## src/rtl/rice_core_mul_ctrl.sv

```systemverilog
// Request sequencer for the iterative radix-4 multiplier.
// Accepts one multiply request at a time, starts the multiplier with a
// single pulse, holds the operands for the whole iteration and hands the
// result back with the request tag. Flushes either drop the pending
// response or let an in-flight multiplication drain before going idle.

package rice_core_mul_pkg;
    typedef struct packed {
        logic rs1_signed;
        logic rs2_signed;
        logic rd_high;
    } rice_core_mul_operation;
endpackage

module rice_core_mul_ctrl
    import rice_core_mul_pkg::*;
#(
    parameter int XLEN        = 32,
    parameter int TAG_WIDTH   = 5,
    parameter bit ZERO_BYPASS = 1'b1
) (
    input  logic                   i_clk,
    input  logic                   i_rst,
    input  logic                   i_req_valid,
    output logic                   o_req_ready,
    input  logic [XLEN-1:0]        i_req_rs1,
    input  logic [XLEN-1:0]        i_req_rs2,
    input  rice_core_mul_operation i_req_operation,
    input  logic [TAG_WIDTH-1:0]   i_req_tag,
    input  logic                   i_flush,
    output logic                   o_mul_valid,
    output logic [XLEN-1:0]        o_mul_rs1_value,
    output logic [XLEN-1:0]        o_mul_rs2_value,
    output rice_core_mul_operation o_mul_operation,
    input  logic                   i_mul_result_valid,
    input  logic [XLEN-1:0]        i_mul_result,
    output logic                   o_rsp_valid,
    input  logic                   i_rsp_ready,
    output logic [XLEN-1:0]        o_rsp_result,
    output logic [TAG_WIDTH-1:0]   o_rsp_tag,
    output logic                   o_busy
);

    typedef enum logic [2:0] {
        S_IDLE,
        S_ISSUE,
        S_WAIT,
        S_DRAIN,
        S_RESP
    } state_t;

    state_t                 r_state;
    state_t                 w_state_next;
    logic [XLEN-1:0]        r_rs1;
    logic [XLEN-1:0]        r_rs2;
    logic [XLEN-1:0]        r_result;
    rice_core_mul_operation r_op;
    logic [TAG_WIDTH-1:0]   r_tag;
    logic                   w_accept;
    logic                   w_zero;
    logic                   w_capture;

    // A flush in IDLE blocks acceptance so a killed request never starts.
    assign o_req_ready = (r_state == S_IDLE) && !i_flush;
    assign w_accept    = i_req_valid && o_req_ready;
    assign w_zero      = (ZERO_BYPASS != 1'b0) &&
                         ((i_req_rs1 == '0) || (i_req_rs2 == '0));

    // Operands leave through registers so they only change on accept.
    assign o_mul_rs1_value = r_rs1;
    assign o_mul_rs2_value = r_rs2;
    assign o_mul_operation = r_op;
    assign o_rsp_result    = r_result;
    assign o_rsp_tag       = r_tag;

    // State register.
    always_ff @(posedge i_clk) begin
        if (i_rst) begin
            r_state <= S_IDLE;
        end else begin
            r_state <= w_state_next;
        end
    end

    // Next-state and state-decoded outputs.
    always_comb begin
        w_state_next = r_state;
        w_capture    = 1'b0;
        o_mul_valid  = 1'b0;
        o_rsp_valid  = 1'b0;
        o_busy       = (r_state != S_IDLE);
        case (r_state)
            S_IDLE: begin
                if (w_accept) begin
                    w_state_next = w_zero ? S_RESP : S_ISSUE;
                end
            end
            S_ISSUE: begin
                o_mul_valid  = 1'b1;
                w_state_next = i_flush ? S_DRAIN : S_WAIT;
            end
            S_WAIT: begin
                if (i_mul_result_valid) begin
                    // A result that coincides with a flush is simply dropped.
                    if (i_flush) begin
                        w_state_next = S_IDLE;
                    end else begin
                        w_capture    = 1'b1;
                        w_state_next = S_RESP;
                    end
                end else if (i_flush) begin
                    w_state_next = S_DRAIN;
                end
            end
            S_DRAIN: begin
                // The multiplier cannot abort; wait out its completion.
                if (i_mul_result_valid) begin
                    w_state_next = S_IDLE;
                end
            end
            S_RESP: begin
                o_rsp_valid = 1'b1;
                if (i_rsp_ready || i_flush) begin
                    w_state_next = S_IDLE;
                end
            end
            default: begin
                w_state_next = S_IDLE;
            end
        endcase
    end

    // Operand, tag and result capture.
    always_ff @(posedge i_clk) begin
        if (i_rst) begin
            r_rs1    <= '0;
            r_rs2    <= '0;
            r_op     <= '0;
            r_tag    <= '0;
            r_result <= '0;
        end else begin
            if (w_accept) begin
                r_rs1 <= i_req_rs1;
                r_rs2 <= i_req_rs2;
                r_op  <= i_req_operation;
                r_tag <= i_req_tag;
            end
            if (w_accept && w_zero) begin
                r_result <= '0;
            end else if (w_capture) begin
                r_result <= i_mul_result;
            end
        end
    end

endmodule

```

## config.mk

```make
export PLATFORM = ihp-sg13g2
export DESIGN_NAME = rice_core_mul_ctrl
export DESIGN_NICKNAME = d
export VERILOG_FILES = /design/src/rtl/rice_core_mul_ctrl.sv
export SDC_FILE = /design/constraint.sdc
export NUM_CORES = 1
export LEC_CHECK = 0
export BUFFER_PORTS_ARGS = -buffer_cell sg13g2_buf_1
export CAP_MARGIN = 20
export CORE_ASPECT_RATIO = 0.75
export CORE_MARGIN = 20
export CORE_UTILIZATION = 43
export DETAILED_ROUTE_END_ITERATION = 8
export PLACE_DENSITY = 0.81
export REMOVE_ABC_BUFFERS = 1
export SKIP_CTS_REPAIR_TIMING = 1
export SLEW_MARGIN = 20
export SYNTH_ARGS = -nofsm -noshare
export SYNTH_HDL_FRONTEND = slang
export SYNTH_SLANG_ARGS = --single-unit
```

## constraint.sdc

```tcl
create_clock -name i_clk -period 1.15 [get_ports i_clk]
set_input_delay 0.115 -clock i_clk [delete_from_list [all_inputs] [get_ports i_clk]]
set_output_delay 0.115 -clock i_clk [all_outputs]
set_load 0.05 [all_outputs]
```

## ihp-sg13g2_excerpts/config.mk

```make
# From ihp-sg13g2/config.mk (excerpt)
# The design's config.mk overrides what is set with ?=.
export DONT_USE_CELLS += \
sg13g2_lgcp_1 \
sg13g2_sighold \
sg13g2_slgcp_1 \
sg13g2_dfrbp_2
export CORE_MARGIN ?= 17.5
export PLACE_DENSITY ?= 0.65
export MIN_ROUTING_LAYER    ?= Metal2
export MAX_ROUTING_LAYER    ?= Metal5
```

## ihp-sg13g2_excerpts/tech.lef

```lef
# From ihp-sg13g2/lef/sg13g2_tech.lef (excerpt)
LAYER Metal1
  TYPE ROUTING ;
  DIRECTION HORIZONTAL ;
  PITCH 0.42 ;
  WIDTH 0.16 ;
END Metal1
LAYER Metal2
  TYPE ROUTING ;
  DIRECTION VERTICAL ;
  PITCH 0.48 ;
  WIDTH 0.20 ;
END Metal2
LAYER Metal3
  TYPE ROUTING ;
  DIRECTION HORIZONTAL ;
  PITCH 0.42 ;
  WIDTH 0.20 ;
END Metal3
LAYER Metal4
  TYPE ROUTING ;
  DIRECTION VERTICAL ;
  PITCH 0.48 ;
  WIDTH 0.20 ;
END Metal4
LAYER Metal5
  TYPE ROUTING ;
  DIRECTION HORIZONTAL ;
  PITCH 0.42 ;
  WIDTH 0.20 ;
END Metal5
# From ihp-sg13g2/lef/sg13g2_stdcell.lef (excerpt)
SITE CoreSite
  CLASS CORE ;
  SIZE 0.48 BY 3.78 ;
END CoreSite
```

## ihp-sg13g2_excerpts/setRC.tcl

```tcl
# From ihp-sg13g2/setRC.tcl (excerpt)
# kohm/um and pF/um, for estimates until the routed wires are extracted.
set_layer_rc -layer Metal2 -resistance 2.53519E-03 -capacitance 1.69121E-04
set_layer_rc -layer Metal3 -resistance 1.54329E-03 -capacitance 1.82832E-04
set_layer_rc -layer Metal4 -resistance 6.31424E-04 -capacitance 1.66454E-04
set_layer_rc -layer Metal5 -resistance 6.84051E-04 -capacitance 8.57431E-05
set_wire_rc -signal -resistance 2.07259E-03 -capacitance 1.73072E-04
set_wire_rc -clock -resistance 2.48603E-03 -capacitance 1.44812E-04
```

## ihp-sg13g2_excerpts/cells.lib

```liberty
/* Excerpt of the cell library that the flow read, with its values unchanged. Cells: for some kinds
   of gate, the type with the most instances after synthesis (run 1). Some cells of the worst setup
   path after layout (run 1) are included. Delay tables are given for some arcs of that path. The
   other tables are samples, cut to their first index points. Other cells, attributes and tables are
   omitted. */
/* ihp-sg13g2/lib/sg13g2_stdcell_typ_1p20V_25C.lib */
library (sg13g2_stdcell_typ_1p20V_25C) {
  delay_model : table_lookup;
  capacitive_load_unit (1,pf);
  leakage_power_unit : "1pW";
  time_unit : "1ns";
  voltage_unit : "1V";
  nom_temperature : 25;
  nom_voltage : 1.2;
  operating_conditions (sg13g2_stdcell_typ_1p20V_25C) {
    process : 1;
    temperature : 25;
    voltage : 1.2;
  }
  power_lut_template (POWER_7x7ds1) {
    variable_1 : input_transition_time;
    variable_2 : total_output_net_capacitance;
  }
  lu_table_template (TIMING_DELAY_7x7ds1) {
    variable_1 : input_net_transition;
    variable_2 : total_output_net_capacitance;
  }
  power_lut_template (passive_POWER_7x1ds1) {
    variable_1 : input_transition_time;
  }
  cell (sg13g2_a21oi_1) {
    area : 9.072;
    cell_leakage_power : 114.477;
    pin (Y) {
      direction : "output";
      function : "!((A1*A2)+B1)";
      timing () {
        related_pin : "A2";
        timing_sense : negative_unate;
        timing_type : combinational;
        cell_fall (TIMING_DELAY_7x7ds1) {
          index_1 ("0.0186, 0.0966, 0.174, 0.3294, 0.6408, 1.263, 2.5074");
          index_2 ("0.001, 0.0234, 0.039, 0.0648, 0.108, 0.18, 0.3");
          values ( \
            "0.0437264, 0.138243, 0.202253, 0.307777, 0.484323, 0.777835, 1.26719", \
            "0.0725252, 0.175583, 0.240124, 0.345771, 0.522307, 0.816419, 1.30523", \
            "0.0914559, 0.207923, 0.275062, 0.381905, 0.558629, 0.85247, 1.34211", \
            "0.117786, 0.261257, 0.336195, 0.449849, 0.629933, 0.924408, 1.41415", \
            "0.153592, 0.344823, 0.436272, 0.566693, 0.762833, 1.06775, 1.55973", \
            "0.200996, 0.46861, 0.587389, 0.752247, 0.983912, 1.32493, 1.84301", \
            "0.265774, 0.637842, 0.805929, 1.027, 1.32473, 1.73945, 2.33171" \
          );
        }
      }
    }
    pin (A1) {
      direction : "input";
      capacitance : 0.00301392;
    }
    pin (A2) {
      direction : "input";
      capacitance : 0.00304949;
    }
    pin (B1) {
      direction : "input";
      capacitance : 0.00287829;
    }
  }
  cell (sg13g2_and2_1) {
    area : 9.072;
    pin (X) {
      direction : "output";
      function : "(A*B)";
      timing () {
        related_pin : "A";
        timing_sense : positive_unate;
        timing_type : combinational;
        cell_rise (TIMING_DELAY_7x7ds1) {
          index_1 ("0.0186, 0.0966, 0.174, 0.3294, 0.6408, 1.263, 2.5074");
          index_2 ("0.001, 0.0234, 0.039, 0.0648, 0.108, 0.18, 0.3");
          values ( \
            "0.0662975, 0.135082, 0.178785, 0.250414, 0.370133, 0.569514, 0.901405", \
            "0.0984872, 0.168245, 0.211872, 0.283658, 0.403311, 0.603293, 0.934841", \
            "0.119611, 0.190195, 0.234048, 0.305842, 0.425474, 0.624939, 0.957404", \
            "0.149466, 0.222967, 0.266575, 0.337999, 0.457728, 0.657588, 0.989787", \
            "0.189275, 0.270038, 0.31354, 0.384691, 0.503639, 0.703789, 1.03538", \
            "0.24278, 0.336912, 0.380839, 0.4522, 0.570777, 0.769751, 1.10164", \
            "0.314294, 0.430414, 0.478318, 0.550556, 0.670703, 0.870141, 1.2022" \
          );
        }
      }
    }
    pin (A) {
      direction : "input";
      capacitance : 0.00254256;
    }
    pin (B) {
      direction : "input";
      capacitance : 0.00253612;
    }
  }
  cell (sg13g2_buf_4) {
    area : 14.5152;
    pin (X) {
      direction : "output";
      function : "A";
      timing () {
        related_pin : "A";
        timing_sense : positive_unate;
        timing_type : combinational;
        cell_rise (TIMING_DELAY_7x7ds1) {
          index_1 ("0.0186, 0.0966, 0.174, 0.3294, 0.6408, 1.263, 2.5074");
          index_2 ("0.001, 0.0936, 0.156, 0.2592, 0.432, 0.72, 1.2");
          values ( \
            "0.0708627, 0.146472, 0.190494, 0.262318, 0.382614, 0.582578, 0.915767", \
            "0.112562, 0.189354, 0.233147, 0.305124, 0.425221, 0.625319, 0.958699", \
            "0.142069, 0.221334, 0.264958, 0.336668, 0.456993, 0.657009, 0.989728", \
            "0.186016, 0.270647, 0.313167, 0.384914, 0.504516, 0.704125, 1.03711", \
            "0.250398, 0.343617, 0.387176, 0.458528, 0.576566, 0.774763, 1.10751", \
            "0.343592, 0.452729, 0.497676, 0.567669, 0.685707, 0.882699, 1.21466", \
            "0.476174, 0.609273, 0.659483, 0.731131, 0.84833, 1.04444, 1.3752" \
          );
        }
      }
    }
    pin (A) {
      direction : "input";
      capacitance : 0.00370215;
    }
  }
  cell (sg13g2_dfrbpq_1) {
    area : 48.9888;
    cell_leakage_power : 510.516;
    pin (Q) {
      direction : "output";
      function : "IQ";
    }
    pin (CLK) {
      direction : "input";
      capacitance : 0.00276968;
      internal_power () {
        rise_power (passive_POWER_7x1ds1) {
          index_1 ("0.0186, 0.0966, 0.174");
          values ( \
            "0.0110468, 0.0106605, 0.0106869" \
          );
        }
      }
    }
    pin (D) {
      direction : "input";
      capacitance : 0.00141962;
    }
    pin (RESET_B) {
      direction : "input";
      capacitance : 0.00508666;
    }
    ff (IQ,IQN) {
      clear : "RESET_B'";
      clocked_on : "CLK";
      next_state : "D";
    }
  }
  cell (sg13g2_nand2_1) {
    area : 7.2576;
    cell_leakage_power : 81.2456;
    pin (Y) {
      direction : "output";
      function : "!(A*B)";
      internal_power () {
        related_pin : "B";
        rise_power (POWER_7x7ds1) {
          index_1 ("0.0186, 0.0966, 0.174");
          index_2 ("0.001, 0.0234");
          values ( \
            "0.00191815, 0.00206323", \
            "0.00176814, 0.00192937", \
            "0.00188254, 0.00186873" \
          );
        }
      }
    }
    pin (A) {
      direction : "input";
      capacitance : 0.00288593;
    }
    pin (B) {
      direction : "input";
      capacitance : 0.00297812;
    }
  }
}
```

### Word-level counts from Yosys, hierarchy flattened

Index checks and enable logic that the tools add are counted.

| operators by class | value |
|---|---|
| equal/unequal tests | 8 |
| multiplexer cells | 14 |
| reductions and logical operators | 12 |

Operators with widths:

| operator | count |
|---|---|
| $logic_not A32 Y1 | 2 |
| $mux W3 | 7 |
| $pmux W3 S5 | 1 |
| $eq A3 B2 Y1 const B | 2 |
| $mux W1 | 6 |
| $ne A2 B2 Y1 const B | 3 |
| $reduce_and A4 Y1 | 1 |
| $eq A3 B1 Y1 const B | 1 |
| $eq A3 B3 Y1 const B | 1 |
| $logic_and A1 B1 Y1 | 3 |
| $logic_not A3 Y1 | 1 |
| $ne A3 B3 Y1 const B | 1 |
| $reduce_bool A3 Y1 | 1 |
| $logic_or A1 B1 Y1 | 2 |
| $reduce_or A2 Y1 | 1 |
| $logic_not A1 Y1 | 1 |

| word-level totals | value |
|---|---|
| register bits after elaboration | 107 |
| input port bits | 110 |
| output and inout port bits | 108 |

### Longest topological paths before layout

Gate-level depths: netlist (run 1).

| logic depth | value |
|---|---|
| depth after elaboration | 5 |
| gate-level depth with buffers | 8 |

### Worst setup path after synthesis (run 1)

No wires, ideal clock.

| path | value |
|---|---|
| path kind | register to register |
| from | register r_state[2] |
| to | register r_result[10], in the netlist o_rsp_result[10] |
| library setup time | 0.118 ns |
| arrival | 1.047 ns |
| setup slack | -0.014 ns |
| stages on the path, launching flop included | 9 |
| buffers on the path | 3 |
| clock period less this slack | 1.164 ns |
| path through | dfrbpq_1 nor3_2 inv_2 or2_1 buf_4 o21ai_1 buf_2 buf_8 nor2_1 |

| between the ends | value |
|---|---|
| longest elaborated chain between the ends | 5 |
| elaborated cells between the ends (all ways) | 7 |
| those cells by class | eq/ne (1); mux (1); reduce/logical (5) |

RTL lines:

| element | RTL line | text |
|---|---|---|
| from (decl) | 52 | `state_t r_state;` |
| from (signal assigned) | 81 | `r_state <= w_state_next;` |
| $logic_not A3 Y1 | 64 | `assign o_req_ready = (r_state == S_IDLE) && !i_flush;` |
| $logic_and A1 B1 Y1 | 64 |  |
| $logic_and A1 B1 Y1 | 65 | `assign w_accept = i_req_valid && o_req_ready;` |
| $logic_and A1 B1 Y1 | 148 | `if (w_accept && w_zero) begin` |
| $reduce_or A2 Y1 (no line) | n/a |  |
| to (signal assigned) | 151 | `r_result <= i_mul_result;` |
| to (decl) | 56 | `logic [XLEN-1:0] r_result;` |

Several ways; a longest one is shown, not always the timed one.
A chain may end at the register's enable or synchronous reset.

### Final worst setup path (run 1)

| path | value |
|---|---|
| from | register r_state[1] |
| to | register r_result[29], in the netlist o_rsp_result[29] |

The elaborated chain is that of the path after synthesis.

### The excerpt's cells in the synthesized netlist (run 1)

Instances and area:

| cell type | count | area of all instances (µm²) |
|---|---|---|
| nand2_1 | 145 | 1,052.4 |
| dfrbpq_1 | 107 | 5,241.8 |
| a21oi_1 | 104 | 943.5 |
| and2_1 | 2 | 18.1 |
| buf_4 | 1 | 14.5 |
| types not in the excerpt (20) | 148 | 1,340.7 |
| total | 507 | 8,611.0 |

### Slew, load and delay along the final worst setup path (run 1)

With extracted wires. A load is pins plus wire; the timer also models wire resistance, so a delay can differ from the table's value at that load.

| start of the path | value |
|---|---|
| path kind | register to register |
| launch clock arrival | 0.2969 ns |

Arcs:

| cell type | timing arc | transitions | wire delay to the input (ns) | input transition (ns) | fanout | output load (pF) | cell delay (ns) | arrival at the output (ns) |
|---|---|---|---|---|---|---|---|---|
| dfrbpq_2 | CLK->Q | rise->rise | 0.0000 | 0.0298 | 4 | 0.0191 | 0.2012 | 0.4981 |
| buf_1 | A->X | rise->rise | 0.0001 | 0.0512 | 2 | 0.0082 | 0.0846 | 0.5828 |
| and2_1 | A->X | rise->rise | 0.0001 | 0.0427 | 2 | 0.0094 | 0.1022 | 0.6851 |
| and3_2 | C->X | rise->rise | 0.0001 | 0.0502 | 2 | 0.0163 | 0.1669 | 0.8520 |
| buf_4 | A->X | rise->rise | 0.0001 | 0.0576 | 6 | 0.0340 | 0.1187 | 0.9708 |
| buf_4 | A->X | rise->rise | 0.0002 | 0.0499 | 8 | 0.0399 | 0.1193 | 1.0904 |
| a21oi_1 | A2->Y | rise->fall | 0.0005 | 0.0554 | 1 | 0.0106 | 0.0994 | 1.1902 |
| nor2_1 | B->Y | fall->rise | 0.0002 | 0.0801 | 1 | 0.0051 | 0.0793 | 1.2696 |

| end of the path | value |
|---|---|
| arrival | 1.2697 ns |
| data required time | 1.3191 ns |
| setup slack | 0.0495 ns |

==> impl_metrics.json, run 1 <==
{
  "required_ns": 1.32,
  "finalWorstSetupSlack_ns": 0.04946,
  "worstSetupPathType": "reg2reg",
  "cts_tree": "done",
  "seq_area_sq_um": 5244,
  "syn_area_sq_um": 8611,
  "ys_warn_count": 1,
  "path_max_fanout": 8,
  "stdcell_area_sq_um": 13090,
  "root_buffer": "buf_8",
  "h-tree-depth": 4,
  "tap_cells": 0,
  "worst_slew_pin_slew_ns": 0.2595,
  "status": "finished, violations left",
  "ys_seq_area_frac": 0.6087,
  "failed_checks": "hold timing, fanout limit",
  "grt_max_degree": 17,
  "place_inst": 932,
  "peakVddDrop_mv": 12.41,
  "drv_fanout": 1,
  "core_sq_um": 19120,
  "dr.pass1.iters": 4,
  "power_density_nw_per_um2": 782.5,
  "post_dp_cell_area_sq_um": 11760,
  "total_power_mw": 10.24,
  "clockBufferDepth": 2,
  "dp_hpwl_um": 18690,
  "gp_congestion": 0.5849,
  "synth.ff_latch_count": 107,
  "dieWidth_um": 203.4,
  "grt_pass1_vias": 5013,
  "timing.hold.ws_ns": -0.0001960,
  "io_pins": 218,
  "multi_input_area_sq_um": 3025,
  "maxSlewViolCount": 0,
  "antenna_found_initial": 0,
  "grt_pass1_wl_um": 33530,
  "start_kind": "flip-flop",
  "initial_core_util": 0.4503,
  "hold_violations": 1,
  "utilization": 0.6845,
  "setup_viol": 0,
  "relSlewSlack": 0.8965,
  "tns_ns": 0,
  "place_ws_ns": -0.2050,
  "worstPathArrival_ns": 1.27,
  "grtUsageTotal": 0.08851,
  "wirelength_um": 22940,
  "stdcell_count": 982,
  "fin_worst_skew_ns": 0.01064,
  "rows": 31,
  "hold_path.class": "in2reg",
  "die_area_sq_um": 33060,
  "maxCapViolations": 0,
  "synth_area_per_cell_sq_um": 16.98,
  "period_share": 0.9570,
  "grt-ovfl-total": 0,
  "synth_cells": 507,
  "rsz0062_at_grt": "true",
  "area_growth_pct": 52.02,
  "via_per_inst": 4.913,
  "drc": 0,
  "drive_gt1_frac": 0.06925,
  "fin_nets": 1089,
  "period_needed_ns": 1.101,
  "clkTransAtPathRegs_ns": 0.03,
  "vias": 4825,
  "routedWlPerCell_um": 23.36,
  "diodes": 0,
  "fmax_mhz": 908.6,
  "nFillCells": 950,
  "io_buffers": 217,
  "clock_sinks": 107,
  "endpoint_kind": "flip-flop",
  "ys_types": 25,
  "p_leak_nw": 452.0,
  "dr.first_iter.drc_count": 208,
  "die_h_um": 162.6,
  "detail-route-antenna-nets": 0,
  "numCtsBuffers": 17,
  "clk-insertion-delay-late_ns": 0.30
}
-- synthesized netlist by cell type --
cell	instances	share of area
nand2_1	145	0.12
dfrbpq_1	107	0.61
a21oi_1	104	0.11
nor2_1	38	0.032
nor2b_1	33	0.035
buf_1	26	0.022
nor4_1	17	0.021
buf_2	5	0.0053
and4_1	4	0.0067
inv_1	4	0.0025
a22oi_1	3	0.0038
buf_8	3	0.0082
nand3b_1	3	0.0044
and2_1	2	0.0021
nand2b_1	2	0.0021
nor3_1	2	0.0021
and3_1	1	0.0015
buf_4	1	0.0017
inv_2	1	0.00084
mux2_1	1	0.0021
nand3_1	1	0.0011
nor3_2	1	0.0019
o21ai_1	1	0.0011
or2_1	1	0.0011
tiehi	1	0.00084
-- sequential cells by signal (all words and copies together) (netlist names) --
signal,flops
o_mul_rs1_value,32
o_mul_rs2_value,32
o_rsp_result,32
o_rsp_tag,5
o_mul_operation,3
r_state,3
-- power by group --
group	total [mW]	switching, mW	internal (mW)
clock	3.15	1.06	2.09
sequential	5.46	0.0805	5.38
combinational	1.63	1.07	0.559
total	10.2	2.21	8.04
-- area by class of cell --
class | instances | area share
Clock buffer | 17 | 0.05724
Timing Repair Buffer | 382 | 0.2475
Sequential cell | 107 | 0.4006
Tie cell | 107 | 0.05932
Clock inverter | 5 | 0.002079
Inverter | 5 | 0.002218
Multi-Input combinational cell | 359 | 0.2310
-- cells by family (layout without fill, tap and decap cells) --
kind of cell	Yosys count	after routing	share of synthesized area
AND/OR/NAND/NOR	250	250	0.2335
AO/OA/AOI/OAI	108	108	0.1144
flip-flops	107	107	0.6087
buffers and inverters	40	409	0.04046
other	1	107	0.0008428
multiplexers	1	1	0.002107
-- routing by layer --
layer | GRT usage | vias up | part of all wire | wire, um
Metal4 | 0.0009502 | 0 | 0.017 | 393
Metal1 | - | 2607 | - | -
Metal2 | 0.2185 | 2160 | 0.55 | 12730
Metal3 | 0.1437 | 58 | 0.43 | 9814
Metal5 | 0 | - | 0 | 0
-- placed cells by master (no fill, tap or decap) --
master,instances
tiehi,107
nor2b_1,33
nand2_1,145
nor3_2,1
nor4_1,17
nor3_1,2
dlygate4sd3_1,23
nand3_1,1
dfrbpq_1,106
buf_1,315
and2_1,2
nand3b_1,3
buf_16,16
nor2_2,3
inv_1,9
buf_8,10
a21oi_1,104
and3_2,1
inv_2,1
and4_1,4
o21ai_1,1
buf_4,9
nand2b_1,2
or2_1,1
dfrbpq_2,1
mux2_1,1
buf_2,26
a22oi_1,3
nor2_1,35
-- critical path, stage by stage, from the launching register on --
cell and delay (ns):
dfrbpq_2 0.20, buf_1 0.08, and2_1 0.10, and3_2 0.17, buf_4 0.12, buf_4 0.12
a21oi_1 0.10, nor2_1 0.08
-- worst paths after layout --
| kind | end | start | slack (ns) | cells past startpoint |
|---|---|---|---|---|
| setup / recovery | o_rsp_result[29]$_SDFFE_PP0P_ | r_state[1]$_SDFFE_PP0P_ | 0.05 | 7 |
| hold / removal | o_rsp_tag[2]$_SDFFE_PP0P_ | i_req_tag[2] | -0.0002 | 3 |
| setup reg to reg | o_rsp_result[29]$_SDFFE_PP0P_ | r_state[1]$_SDFFE_PP0P_ | 0.05 | 7 |
| hold reg to reg | o_mul_rs1_value[9]$_SDFFE_PP0P_ | o_mul_rs1_value[9]$_SDFFE_PP0P_ | 0.29 | 2 |
Power figures use the tool's default switching activity.
==> inputs of run 2 (changes only) <==
--- a/config.mk
+++ b/config.mk
@@ -7,13 +7,15 @@
 export LEC_CHECK = 0
 export BUFFER_PORTS_ARGS = -buffer_cell sg13g2_buf_1
 export CAP_MARGIN = 20
+export CELL_PAD_IN_SITES_DETAIL_PLACEMENT = 1
+export CELL_PAD_IN_SITES_GLOBAL_PLACEMENT = 2
 export CORE_ASPECT_RATIO = 0.75
 export CORE_MARGIN = 20
-export CORE_UTILIZATION = 43
+export CORE_UTILIZATION = 30
 export DETAILED_ROUTE_END_ITERATION = 8
-export PLACE_DENSITY = 0.81
+export PLACE_DENSITY = 0.89
+export RECOVER_POWER = 50
 export REMOVE_ABC_BUFFERS = 1
-export SKIP_CTS_REPAIR_TIMING = 1
 export SLEW_MARGIN = 20
 export SYNTH_ARGS = -nofsm -noshare
 export SYNTH_HDL_FRONTEND = slang
==> run 2 against run 1 <==
Against the previous run: the run ends with fanout limit unresolved; setup slack worse by 0.0051 ns; cell count is 0.20% higher; routed wire length is 14% higher; hold slack better by 0.015 ns; flip-flop and latch count stayed put; clock power hardly changed; critical path depth stayed put; clock skew is 0.0063 ns lower; highest routed layer unchanged.
==> impl_metrics.json, run 2 (same netlist as run 1, synthesis figures left out) <==
{
  "endpoint_kind": "flip-flop",
  "layout_common_cells": "buf_1, nand2_1, tiehi",
  "regToRegEndpoint": "o_rsp_result[25]$_SDFFE_PP0P_",
  "grt_pass1_vias": 5287,
  "period_share": 0.9614,
  "setup_viol": 0,
  "wirelength_um": 26160,
  "timing.hold.ws_ns": 0.01463,
  "p_leak_nw": 890.8,
  "place_inst": 919,
  "rows": 38,
  "clkTransAtPathRegs_ns": 0.03,
  "cts_tree": "done",
  "stdcell_count": 984,
  "worstPathArrival_ns": 1.28,
  "grt_pass1_wl_um": 38410,
  "die_h_um": 186.7,
  "gp_congestion": 0.5363,
  "routedWlPerCell_um": 26.58,
  "nFillCells": 2024,
  "clockBufferDepth": 2,
  "hold_path.class": "in2reg",
  "utilization": 0.4787,
  "core_sq_um": 28060,
  "io_pins": 218,
  "drive_gt1_frac": 0.08333,
  "status": "finished, violations left",
  "crit_start": "r_state[0]$_SDFFE_PP0P_",
  "numCtsBuffers": 17,
  "path_max_fanout": 8,
  "grtUsageTotal": 0.07818,
  "root_buffer": "buf_8",
  "peakVddDrop_mv": 9.906,
  "clk-insertion-delay-late_ns": 0.30,
  "hold_violations": 0,
  "multi_input_area_sq_um": 3077,
  "io_buffers": 217,
  "dr.pass1.iters": 4,
  "fmax_mhz": 904.4,
  "failed_checks": "fanout limit",
  "layout_commonest_cell": "buf_1",
  "reg2reg_slack_ns": 0.04,
  "fin_worst_skew_ns": 0.004393,
  "crit_path_end": "o_rsp_result[25]$_SDFFE_PP0P_",
  "period_needed_ns": 1.106,
  "h-tree-depth": 4,
  "drc": 0,
  "maxCapViolations": 0,
  "antenna_found_initial": 0,
  "finalWorstSetupSlack_ns": 0.04434,
  "dr.first_iter.drc_count": 207,
  "via_per_inst": 4.852,
  "area_growth_pct": 55.98,
  "vias": 4774,
  "grt_max_degree": 17,
  "power_density_nw_per_um2": 770.6,
  "worstSetupPathType": "reg2reg",
  "place_ws_ns": -0.2571,
  "dieWidth_um": 235.6,
  "tap_cells": 0,
  "grt-ovfl-total": 0,
  "fin_nets": 1091,
  "initial_core_util": 0.3069,
  "r2r_cells": 7,
  "seq_area_sq_um": 5245,
  "dp_hpwl_um": 21270,
  "detail-route-antenna-nets": 0,
  "worst_slew_pin_slew_ns": 0.2577,
  "timing.rr.start": "r_state[0]$_SDFFE_PP0P_",
  "required_ns": 1.33,
  "clock_sinks": 107,
  "drv_fanout": 1,
  "rsz0062_at_grt": "true",
  "die_area_sq_um": 44000,
  "start_kind": "flip-flop",
  "maxSlewViolCount": 0,
  "diodes": 0,
  "relSlewSlack": 0.8972
}
## run 2: metrics by stage
step / setup TNS, ns / total power, mW / area [sq um]
6_report: 0 / 10.35 / 13430
5_1_grt: -0.7225 / 10.73 / 13430
4_1_cts: -0.02042 / 10.34 / 13170
3_5_place_dp: -7.274 / 7.041 / 11760
3_3_place_gp: -7.150 / 7.011 / 11760
2_1_floorplan: -119.01 / 6.372 / 9061
## run 2: worst min path at each step
stage,start,endpoint,slack [ns],cells after the start
6_report,i_req_rs2[14],o_mul_rs2_value[14]$_SDFFE_PP0P_,0.01,3
5_1_grt,i_req_rs2[5],o_mul_rs2_value[5]$_SDFFE_PP0P_,0.008,3
4_1_cts,i_req_rs2[2],o_mul_rs2_value[2]$_SDFFE_PP0P_,0.0003,3
3_5_place_dp,o_mul_rs1_value[24]$_SDFFE_PP0P_,o_mul_rs1_value[24]$_SDFFE_PP0P_,0.29,2
3_3_place_gp,i_req_tag[1],o_rsp_tag[1]$_SDFFE_PP0P_,0.28,3
2_1_floorplan,i_rst,o_mul_operation[0]$_SDFFE_PP0P_,0.17,1
## run 2: report_power, final
group	total, mW	switching (mW)	internal [mW]
registers	5.48	0.0904	5.39
clock network	3.18	1.08	2.09
logic	1.70	1.08	0.613
total	10.4	2.26	8.09
## run 2: repair_timing
action	in CTS	in global routing
setup buffers	1	4
endpoints found under the setup margin	54	92
hold buffers	37	1
resized for setup	7	42
endpoints found under the hold margin	37	1
pin swaps	2	18
## run 2: final cells by class
| type | count | area share |
|---|---|---|
| Timing Repair Buffer | 384 | 0.2626 |
| Inverter | 5 | 0.002161 |
| Tie cell | 107 | 0.05781 |
| Clock inverter | 5 | 0.002026 |
| Sequential cell | 107 | 0.3905 |
| Clock buffer | 17 | 0.05579 |
| Multi-Input combinational cell | 359 | 0.2291 |
## run 2: per-layer routing
metal | wire [um] | GRT usage
Metal2 | 15350 | 0.2069
Metal3 | 10460 | 0.1141
Metal4 | 349 | 0.003363
Metal5 | 0 | 0
## run 2: worst max-delay path, cell delays in order (launching register included)
cell and delay [ns]:
dfrbpq_2 0.21, nor3_2 0.13, inv_2 0.06, or2_2 0.17, o21ai_1 0.15, buf_8 0.14, buf_8 0.08, nor2_1 0.04
